[src/rtl/game_pkg.sv]
// Shared types and constants for the Red-Light-Green-Light referee.
package game_pkg;

    typedef enum logic [1:0] {IDLE, RUN, OVER} ref_state_t;

    localparam int MAX_PLAYERS  = 8;
    localparam int PLAYER_IDX_W = 3;

    // Lowest set bit wins, so simultaneous finishers resolve to the smaller index.
    function automatic logic [PLAYER_IDX_W-1:0] lowest_set(input logic [MAX_PLAYERS-1:0] v);
        logic [PLAYER_IDX_W-1:0] idx;
        idx = '0;
        for (int i = MAX_PLAYERS - 1; i >= 0; i--) begin
            if (v[i]) idx = PLAYER_IDX_W'(i);
        end
        return idx;
    endfunction

endpackage

[src/rtl/game_referee_sync2.sv]
// Parameterized-width 2-flop synchronizer with synchronous active-high reset.
module sync2 #(
    parameter int W = 1
) (
    input  logic         clk,
    input  logic         rst,
    input  logic [W-1:0] d_i,
    output logic [W-1:0] q_o
);

    logic [W-1:0] meta_q;
    logic [W-1:0] sync_q;

    always_ff @(posedge clk) begin
        if (rst) begin
            meta_q <= '0;
            sync_q <= '0;
        end else begin
            meta_q <= d_i;
            sync_q <= meta_q;
        end
    end

    assign q_o = sync_q;

endmodule

[src/rtl/game_referee.sv]
// Red-Light-Green-Light referee: eliminates movers during red, tracks finishers and the round timer.
// Optional grace window after red onset is enabled with `define REFEREE_GRACE_EN.
module game_referee
    import game_pkg::*;
#(
    parameter int          N_PLAYERS    = 4,
    parameter logic [31:0] GRACE_CYCLES = 32'd50_000_000,
    parameter logic [31:0] TIME_LIMIT   = 32'd3_000_000_000
) (
    input  logic                    clk,
    input  logic                    rst,
    input  logic                    red,
    input  logic                    green,
    input  logic                    start,
    input  logic [N_PLAYERS-1:0]    move,
    input  logic [N_PLAYERS-1:0]    finish,
    output logic [N_PLAYERS-1:0]    alive,
    output logic [N_PLAYERS-1:0]    finished,
    output logic                    running,
    output logic                    game_over,
    output logic                    winner_valid,
    output logic [PLAYER_IDX_W-1:0] winner
);

    if (N_PLAYERS < 1 || N_PLAYERS > MAX_PLAYERS) begin : g_bad_cfg
        $error("game_referee: N_PLAYERS must be 1..8");
    end

    logic [1:0]           light_s;
    logic                 red_s;
    logic                 green_s;
    logic [N_PLAYERS-1:0] move_s;
    logic [N_PLAYERS-1:0] finish_s;

    sync2 #(.W(2)) u_sync_light (
        .clk (clk),
        .rst (rst),
        .d_i ({red, green}),
        .q_o (light_s)
    );

    sync2 #(.W(N_PLAYERS)) u_sync_move (
        .clk (clk),
        .rst (rst),
        .d_i (move),
        .q_o (move_s)
    );

    sync2 #(.W(N_PLAYERS)) u_sync_finish (
        .clk (clk),
        .rst (rst),
        .d_i (finish),
        .q_o (finish_s)
    );

    assign red_s   = light_s[1];
    assign green_s = light_s[0];

    // Only a clean green (green without red) counts as green; anything else is red.
    logic red_phase;
    assign red_phase = !(green_s && !red_s);

    ref_state_t              state_q, state_d;
    logic [31:0]             timer_q, timer_d;
    logic [N_PLAYERS-1:0]    alive_q, alive_d;
    logic [N_PLAYERS-1:0]    finished_q, finished_d;
    logic                    winner_valid_q, winner_valid_d;
    logic [PLAYER_IDX_W-1:0] winner_q, winner_d;
    logic                    running_q, game_over_q;

    logic round_start;
    logic elim_armed;
    assign round_start = start && (state_q != RUN);

`ifdef REFEREE_GRACE_EN
    logic [31:0] grace_q, grace_d;
    logic        red_phase_q;

    always_comb begin
        grace_d = grace_q;
        if (round_start || !red_phase) begin
            grace_d = '0;
        end else if (!red_phase_q) begin
            grace_d = GRACE_CYCLES;
        end else if (grace_q != '0) begin
            grace_d = grace_q - 32'd1;
        end
    end

    always_ff @(posedge clk) begin
        if (rst) begin
            grace_q     <= '0;
            red_phase_q <= 1'b0;
        end else begin
            grace_q     <= grace_d;
            red_phase_q <= red_phase;
        end
    end

    // The rise cycle itself is still inside the window: the load only lands next cycle.
    assign elim_armed = red_phase && red_phase_q && (grace_q == '0);
`else
    assign elim_armed = red_phase;
`endif

    logic [N_PLAYERS-1:0] elim;
    logic [N_PLAYERS-1:0] fin_new;

    always_comb begin
        state_d        = state_q;
        timer_d        = timer_q;
        alive_d        = alive_q;
        finished_d     = finished_q;
        winner_valid_d = winner_valid_q;
        winner_d       = winner_q;
        elim           = '0;
        fin_new        = '0;
        case (state_q)
            IDLE, OVER: begin
                if (start) begin
                    state_d        = RUN;
                    timer_d        = '0;
                    alive_d        = '1;
                    finished_d     = '0;
                    winner_valid_d = 1'b0;
                end
            end
            RUN: begin
                timer_d    = timer_q + 32'd1;
                // Elimination beats a same-cycle finish for the same player.
                elim       = {N_PLAYERS{elim_armed}} & move_s & alive_q & ~finished_q;
                fin_new    = finish_s & alive_q & ~finished_q & ~elim;
                alive_d    = alive_q & ~elim;
                finished_d = finished_q | fin_new;
                if (!winner_valid_q && (fin_new != '0)) begin
                    winner_valid_d = 1'b1;
                    winner_d       = lowest_set(MAX_PLAYERS'(fin_new));
                end
                if (timer_q == TIME_LIMIT - 32'd1) begin
                    state_d = OVER;
                    alive_d = alive_d & finished_d;
                end else if ((~alive_q | finished_q) == '1) begin
                    state_d = OVER;
                end
            end
            default: state_d = IDLE;
        endcase
    end

    always_ff @(posedge clk) begin
        if (rst) begin
            state_q        <= IDLE;
            timer_q        <= '0;
            alive_q        <= '0;
            finished_q     <= '0;
            winner_valid_q <= 1'b0;
            winner_q       <= '0;
            running_q      <= 1'b0;
            game_over_q    <= 1'b0;
        end else begin
            state_q        <= state_d;
            timer_q        <= timer_d;
            alive_q        <= alive_d;
            finished_q     <= finished_d;
            winner_valid_q <= winner_valid_d;
            winner_q       <= winner_d;
            running_q      <= (state_d == RUN);
            game_over_q    <= (state_d == OVER);
        end
    end

    assign alive        = alive_q;
    assign finished     = finished_q;
    assign running      = running_q;
    assign game_over    = game_over_q;
    assign winner_valid = winner_valid_q;
    assign winner       = winner_q;

endmodule
[config.mk]
export PLATFORM = ihp-sg13g2
export DESIGN_NAME = game_referee
export DESIGN_NICKNAME = d
export VERILOG_FILES = /design/src/rtl/game_pkg.sv /design/src/rtl/game_referee_sync2.sv /design/src/rtl/game_referee.sv
export SDC_FILE = /design/constraint.sdc
export NUM_CORES = 1
export LEC_CHECK = 0
export BUFFER_PORTS_ARGS = -buffer_cell sg13g2_buf_2
export CORE_UTILIZATION = 50
export DETAILED_ROUTE_END_ITERATION = 7
export PLACE_DENSITY = 0.82
export SYNTH_ARGS = -nofsm -noshare
export SYNTH_HDL_FRONTEND = slang
export SYNTH_HIERARCHICAL = 1
export SYNTH_SLANG_ARGS = --single-unit
[constraint.sdc]
create_clock -name clk -period 3.2 [get_ports clk]
set_input_delay 0.16 -clock clk [delete_from_list [all_inputs] [get_ports clk]]
set_output_delay 0.16 -clock clk [all_outputs]
set_load 0.01 [all_outputs]
==> results.toml, run 1 <==
[cells_and_area]
fillCellCount = 583
nNetsFinal = 479
ff_latch_area_um2 = 3180
antennaDiodeCount = 0
multi_input_area_um2 = 2520
syn_to_final_growth_pct = 22.5
stdcell_count = 479
final_layout_size_suffix_gt1_share_pct = 10.2
mostFrequentLayoutCells = "65 x dfrbpq_1, 65 x tiehi, 32 x a21oi_1"

[critical_path]
cp-startpoint = "timer_q[4]"
path_depth = 7
crit_type = "reg -> reg"
crit_path_top_delay_cell = "nand4_1"
cp_max_fo = 7
critPathMaxStageDelay_ns = 0.33
cp_num_buf_inv = 2
cp_data_arrival_time_ns = 1.90
cp-end-kind = "register"
r2r_cells = 7
cp_cell_sequence = "nand4_1, nor4_2, buf_1, buf_1, nand4_1, mux2_1, nor2_1"
crit_family = "simple AND/OR/NAND/NOR gates"
start_kind = "register"
crit_required_ns = 3.41
reg2reg_from = "timer_q[4]"

[clocking]
post_cts.repair.setup_buffers = 0
hold_buffers = 10
clkSinkCount = 65
clock_latency_ns = 0.34
cts_made_buffers = 17
root_buffer = "buf_4"
cts_repair_resize_count = 0
htree_levels = 4
clk_pin_slew_ns = 0.04
cts_buffer_depth = 2
cts_tree = "done"

[timing]
fin_crit_sh_pct = 52.7
grt_setup_unrepaired = "no"
fmax_mhz = 593
fin_crit_ns = 1.69
fin_worst_skew_ns = 0.00663
hold_viol = 0
tightestPinTransition_ns = 0.495
drv_slew = 0
setup_violations = 0
slew_headroom_pct = 80.2
setup_tns_ns = 0
drv_fanout = 1

[yosys]
ys.warnings.count = 6
synthCells = 346
synth_comb_area_leader = "simple AND/OR/NAND/NOR gates"
synthDistinctLibCells = 33
synth.area.top_cells = "dfrbpq_1 54%, nand4_1 5.0%, a21oi_1 4.9%"
synth_xor_area_share_pct = 0.246
muxShareOfSynthArea_pct = 4.65
synth.cell_area_um2 = 5890
synth_top_area_share_pct = 54.0
yosysTopAreaCell = "dfrbpq_1"
synth_compound_area_share_pct = 8.80
yosys.area_share.simple_pct = 29.0
ys_ff_latch = 65
yosysSeqAreaShare_pct = 54.0
synth_area_per_cell_um2 = 17.0

[die]
fp.coreArea_um2 = 11400
die_h_um = 144
io_pins = 27
taps = 0
dieArea_um2 = 20600
rows = 28
fp.dieW_um = 144
start_util_pct = 51.6

[grt]
grt_pass1_vias = 2804
grt_most_used_layer = "Metal2"
use_metal3_pct = 11.1
grt_usage_pct = 7.74
metal4_usage_pct = 0
grt_use_metal2_pct = 21.0
grt_pass1_wl_um = 17500
antenna_found_initial = 0
grt-ovfl-total = 0
grt_max_degree = 17

[power_and_ir_drop]
p_per_area_nw_per_um2 = 258
power_uw = 1860
ir_drop_uv = 5750
p_leak_uw = 0.300

[drt]
initialDrtViolationCount = 190
drc = 0
vias_per_cell = 5.81
drt_pass1_iterations = 4
wirelength_um = 10700
vias = 2785
detail-route-antenna-nets = 0
wl_per_cell_um = 22.3

[worst_hold_path]
min_path_cells = 4
min_path_type = "in -> reg"
hp-start = "rst"

[placement]
dpl.hpwl_um = 7740
place.gp.congestion = 0.471
io_buffers = 25
dp.cells = 437

[flow_run]
maxCapViolations = 0

[outcome]
outcome = "finished with violations"
violations = "fanout limit"
cell type report:
type,count,area share (%)
multi-input cells,254,34.8
tie cells,66,6.63
clock buffers,17,5.43
clock inverters,15,1.13
repair buffers,52,7.11
inverters,10,0.754
flip-flops and latches,65,44.1
metrics by stage:
stage          worst slack (ns)  cell area [µm²]  hold WS [ns]  util, %
4_1_cts                    1.55             7220        0.0528     63.2
3_3_place_gp               1.66             6580         0.248     57.6
2_1_floorplan              1.93             6340         0.213        -
5_1_grt                    1.36             7220        0.0606     63.2
3_5_place_dp               1.56             6580         0.251     57.6
6_report                   1.51             7220        0.0685     63.2
sequential cells by signal, summed over array words and instances, names as in the netlist, 4 cells and up:
register,cells
alive,4
finished,4
timer_q,32
u_sync_finish/meta_q,4
u_sync_finish/q_o,4
u_sync_move/meta_q,4
u_sync_move/q_o,4
Yosys cell counts:
cell      count
a21o_1        2
a21oi_1      32
a221oi_1      2
a22oi_1       1
and2_1        5
and3_1        2
and4_1        2
buf_1        11
buf_8         1
dfrbpq_1     65
inv_1        10
mux2_1       14
mux2_2        1
nand2_1      29
nand2_2       2
nand2b_1      6
nand3_1      17
nand3b_1      7
nand4_1      27
nor2_1       31
nor2_2        1
nor2b_1      22
nor3_1        6
nor3_2        1
nor4_1        7
nor4_2        2
o21ai_1      18
or2_1        13
or3_1         1
or4_1         2
tiehi         4
tielo         1
xnor2_1       1
kinds of logic (layout without fill, tap and decap cells):
family,count (synthesis),count (layout)
mux,15,15
compound gates,55,55
buf+inv,22,94
xor+xnor,1,1
flops,65,65
simple gates,183,183
other cells,5,66
path summary, 6_finish.rpt:
path	to	slack (ns)
setup / recovery	timer_q[21]	1.51
setup reg to reg	timer_q[21]	1.51
hold / removal	alive[0]	0.07
hold reg to reg	u_sync_finish/q_o[3]	0.25
power breakdown:
| part | internal (µW) | switching [µW] | total (µW) |
|---|---|---|---|
| Combinational | 36.6 | 56.2 | 92.8 |
| Clock | 391 | 246 | 637 |
| Sequential | 1120 | 8.51 | 1130 |
| Total | 1550 | 311 | 1860 |
tightest hold or removal path, delay by kind of cell:
kind	cells	cell delay, ns
AO/OA/AOI/OAI	3	0.12
buffers and inverters	1	0.10
metal layers:
| metal | routed length, µm | vias up |
|---|---|---|
| Metal1 | - | 1467 |
| Metal2 | 5940 | 1224 |
| Metal3 | 4220 | 87 |
| Metal4 | 440 | 7 |
| Metal5 | 58 | - |
(Power assumes the default switching activity.)
==> run 2: changes to the inputs <==
Clock period 3.2 ns to 1.6 ns, I/O delays scaled along.
==> run 2 against run 1 <==
Compared with the run above: the flow still finishes with violations (fanout limit); sequential share of layout area down 0.48 points; routed wire length down 6.7%; non-clock buffer count up 8; fmax up 19%; worst hold slack better by 0.19 ns; power up 99%; first-iteration DRC count down 11%; count of clock-buffer cells in the layout unchanged; combinational power up 100%; die area unchanged; critical path type unchanged.
==> results.toml, run 2 (synthesis gave the netlist of run 1 again) <==
[die]
fp.dieW_um = 144
dieArea_um2 = 20600
taps = 0
rows = 28
io_pins = 27
fp.coreArea_um2 = 11400
die_h_um = 144
start_util_pct = 51.6

[critical_path]
critPathMaxStageDelay_ns = 0.35
crit_type = "reg -> reg"
cp_max_fo = 7
r2r_cells = 6
cp-end-kind = "register"
crit_required_ns = 1.81
cp_data_arrival_time_ns = 1.63
cp_cell_sequence = "nand4_1, nor4_2, buf_1, nand4_1, nand4_1, o21ai_1"
start_kind = "register"
cp_common_cell = "nand4_1"
crit_path_top_delay_cell = "nor4_2"

[timing]
fin_crit_sh_pct = 88.7
setup_ws_ns = 0.180
fmax_mhz = 704
tightestPinTransition_ns = 0.341
setup_violations = 0
hold_viol = 0
drv_fanout = 1
drv_slew = 0
setup_tns_ns = 0
fin_worst_skew_ns = 0.00651
slew_headroom_pct = 86.4
fin_crit_ns = 1.42
grt_setup_unrepaired = "no"

[drt]
drt_pass1_iterations = 5
wirelength_um = 9950
wl_metal2_um = 5530
wl_per_cell_um = 20.4
wl_metal3_um = 4010
drc = 0
vias_per_cell = 5.65
initialDrtViolationCount = 169
detail-route-antenna-nets = 0
vias = 2752
dr_wl_metal4_um = 392

[clocking]
clkSinkCount = 65
root_buffer = "buf_4"
cts_made_buffers = 17
cts_buffer_depth = 2
hold_buffers = 12
cts_repair_resize_count = 0
clock_latency_ns = 0.33
clk_pin_slew_ns = 0.03
htree_levels = 4
post_cts.repair.setup_buffers = 0
cts_tree = "done"

[power_and_ir_drop]
p_per_area_nw_per_um2 = 508
p_leak_uw = 0.299
ir_drop_uv = 8650

[placement]
io_buffers = 25
place.gp.congestion = 0.471
place_ws_ns = 0.194
dpl.hpwl_um = 7380

[cells_and_area]
syn_to_final_growth_pct = 23.9
mostFrequentLayoutCells = "65 x dfrbpq_1, 65 x tiehi, 32 x a21oi_1"
antennaDiodeCount = 0
nNetsFinal = 487
final_layout_size_suffix_gt1_share_pct = 10.5
top_register = "timer_q"
largest_reg_flops = 32

[worst_hold_path]
min_path_type = "reg -> reg"
min_path_cells = 1

[outcome]
outcome = "finished with violations"
violations = "fanout limit"

[grt]
grt_usage_pct = 7.10
grt_max_degree = 17
grt_pass1_vias = 2736
antenna_found_initial = 0
grt_pass1_wl_um = 16400
grt-ovfl-total = 0

[flow_run]
maxCapViolations = 0
## run 2: worst paths after layout
kind,from,endpoint,slack (ns)
hold reg to reg,u_sync_move/meta_q[1],u_sync_move/q_o[1],0.26
setup / recovery,timer_q[5],timer_q[24],0.18
hold / removal,u_sync_move/meta_q[1],u_sync_move/q_o[1],0.26
setup reg to reg,timer_q[5],timer_q[24],0.18
## run 2: metrics by stage
step           total power [µW]  instances  instance area [µm²]  hold WS, ns  utilization (%)
5_1_grt                    3830        487                 7300        0.248             63.9
4_1_cts                    3730        487                 7300        0.253             63.9
2_1_floorplan              2390        407                 6340        0.133                -
3_5_place_dp               2450        443                 6630        0.235             58.0
3_3_place_gp               2440        443                 6630        0.233             58.0
6_report                   3710        487                 7300        0.256             63.9
## run 2: cell type report
cell class / instances / area, µm²
clock buffers: 17 / 392
fillers: 556 / 4130
clock inverters: 15 / 81.6
tie cells: 66 / 479
multi-input cells: 254 / 2520
repair buffers: 60 / 593
flip-flops and latches: 65 / 3180
inverters: 10 / 54.4
## run 2: worst max-delay path: cells and delay by family (launching register included)
kind            cells  cell delay [ns]
flops               1             0.23
simple gates        4             0.80
compound gates      1             0.05
buf+inv             1             0.22
## run 2: power by group
part	internal (µW)	switching [µW]
sequential	2240	16.2
combinational	77.5	111
clock	781	479
total	3100	606
## run 2: metal layers
metal	up-vias	share of wire (%)	GRT usage, %
Metal3	94	40	10.4
Metal2	1174	56	19.0
Metal4	2	3.9	0
Metal1	1482	-	-
Metal5	-	0.17	0
==> run 3: changes to the inputs <==
Settings changed: RECOVER_POWER from default to 100, SYNTH_HIERARCHICAL 1 to default.
==> run 3 against run 2 <==
Compared with the run above: sequential share of layout area up 0.59 points; routed wire length down 2.7%; register-to-register slack hardly changed; cell area shrank 1.3%; the flow still finishes with violations (fanout limit); combinational power decreased by 16%; sequential cell count unchanged; core utilization shrank 0.29 points; critical path depth increased by 1; global-route usage barely moved; largest power group unchanged; worst hold slack improved by 0.0016 ns; final cell count is 0.62% lower; clock skew fell by 0.0029 ns.
==> results.toml, run 3 <==
[outcome]
outcome = "finished with violations"
violations = "fanout limit"

[grt]
grt_max_degree = 17
grt_pass1_vias = 2595
antenna_found_initial = 0
grt-ovfl-total = 0
grt_pass1_wl_um = 15900
grt_usage_pct = 7.07

[yosys]
synth_top_area_share_pct = 55.2
ys_ff_latch = 65
synth.area.top_cells = "dfrbpq_1 55%, mux2_1 6.6%, a21oi_1 5.3%"
synth_area_per_cell_um2 = 17.1
ys.warnings.count = 1
synth_most_common_cell = "dfrbpq_1"
synthDistinctLibCells = 25
synth_commonest_cells = "65 x dfrbpq_1, 34 x a21oi_1, 34 x nor2_1, 28 x nor2b_1, 24 x nand2_1"
yosysSeqAreaShare_pct = 55.2
synthCells = 337
synth.cell_area_um2 = 5770
yosysTopAreaCell = "dfrbpq_1"
ys.flop_type = "dfrbpq_1"

[timing]
drv_slew = 0
setup_tns_ns = 0
tightestPinTransition_ns = 0.333
drv_fanout = 1
fin_worst_skew_ns = 0.00360
setup_ws_ns = 0.167
setup_violations = 0
fmax_mhz = 698
fin_crit_ns = 1.43
hold_viol = 0
fin_crit_sh_pct = 89.5
slew_headroom_pct = 86.7
grt_setup_unrepaired = "no"

[cells_and_area]
top_register = "timer_q"
final_layout_size_suffix_gt1_share_pct = 6.40
antennaDiodeCount = 0
nNetsFinal = 484
mostFrequentLayoutCells = "65 x dfrbpq_1, 65 x tiehi, 40 x buf_1"
utilization_pct = 63.6
largest_reg_flops = 32
syn_to_final_growth_pct = 24.9
fillCellCount = 568
stdcell_area_um2 = 7200

[drt]
wl_metal2_um = 5690
vias = 2611
drc = 0
vias_per_cell = 5.39
wl_per_cell_um = 20.0
wl_metal3_um = 3550
drt_pass1_iterations = 4
dr_wl_metal4_um = 441
detail-route-antenna-nets = 0
wirelength_um = 9680
initialDrtViolationCount = 232

[worst_hold_path]
min_path_type = "reg -> reg"
holdPathEnd = "u_sync_move.q_o[2]"
hp-start = "u_sync_move.meta_q[2]"
min_path_cells = 1

[power_and_ir_drop]
power_uw = 3680
p_per_area_nw_per_um2 = 511
ir_drop_uv = 4740
p_leak_uw = 0.295

[clocking]
cts_made_buffers = 17
htree_levels = 4
clk_pin_slew_ns = 0.03
cts_buffer_depth = 2
clock_latency_ns = 0.33
cts_tree = "done"
root_buffer = "buf_4"
clkSinkCount = 65

[critical_path]
cp_common_cell = "buf_1"
cp_num_buf_inv = 2
r2r-end = "timer_q[16]"
crit_required_ns = 1.80
cp-startpoint = "timer_q[5]"
reg2reg_from = "timer_q[5]"
crit_type = "reg -> reg"
cp_max_fo = 7
cp_data_arrival_time_ns = 1.64
cp_cell_sequence = "nand4_1, nor4_2, buf_1, buf_1, nand3_1, mux2_1, nor2_1"
critPathMaxStageDelay_ns = 0.29
crit_path_top_delay_cell = "nand4_1"
r2r_cells = 7
regToRegSetupSlack_ns = 0.17
start_kind = "register"
cp-end-kind = "register"
crit_family = "simple AND/OR/NAND/NOR gates"

[die]
io_pins = 27
start_util_pct = 50.9
rows = 28
dieArea_um2 = 20300
die_h_um = 142
fp.coreArea_um2 = 11300
fp.dieW_um = 142
taps = 0

[placement]
place_ws_ns = 0.134
place.gp.congestion = 0.473
placed_area_um2 = 6530
dpl.hpwl_um = 7120
io_buffers = 25

[flow_run]
maxCapViolations = 0
## run 3: cell type report
class / instances / area, µm² / share of cell area [%]
clock buffers: 17 / 392 / 5.44
inverters: 15 / 81.6 / 1.13
clock inverters: 15 / 81.6 / 1.13
flip-flops and latches: 65 / 3180 / 44.2
tie cells: 66 / 479 / 6.65
repair buffers: 63 / 586 / 8.14
multi-input cells: 243 / 2400 / 33.3
## run 3: worst register-to-register path, stage by stage (launching register included)
cell      delay, ns
dfrbpq_1       0.23
nand4_1        0.29
nor4_2         0.18
buf_1          0.17
buf_1          0.10
nand3_1        0.12
mux2_1         0.17
nor2_1         0.06
## run 3: routing by layer
layer,vias to the layer above,part of all wire [%],GRT usage (%)
Metal5,-,0,0
Metal2,1120,59,19.9
Metal1,1421,-,-
Metal4,0,4.6,0.0922
Metal3,70,37,9.49
## run 3: metrics by stage
step           hold WS [ns]  instances
6_report              0.257        484
3_3_place_gp          0.233        436
3_5_place_dp          0.234        436
5_1_grt               0.259        484
4_1_cts               0.256        480
2_1_floorplan         0.170        401
## run 3: worst max path at each step
stage	end	depth (start not counted)
4_1_cts	timer_q[19]	6
3_5_place_dp	timer_q[19]	6
3_3_place_gp	timer_q[27]	6
6_report	timer_q[16]	7
2_1_floorplan	timer_q[31]	5
5_1_grt	timer_q[19]	7
## run 3: cells by family (layout without fill, tap and decap cells)
family | count (synthesis) | after routing | synth area share [%]
xor+xnor | 1 | 1 | 0.252
other cells | 2 | 66 | 0.252
buf+inv | 27 | 110 | 2.93
flops | 65 | 65 | 55.2
compound gates | 43 | 43 | 6.95
simple gates | 178 | 178 | 27.8
mux | 21 | 21 | 6.61
## run 3: repair_timing
action	CTS	global route
endpoints found under the hold margin	12	0
setup buffers	0	4
hold buffers	12	0
resized for setup	0	0
setup endpoints to repair	0	1
## run 3: power by group
part	switching, µW	total [µW]	internal (µW)
sequential	15.8	2260	2240
clock	486	1270	780
combinational	94.1	159	64.7
total	596	3680	3090
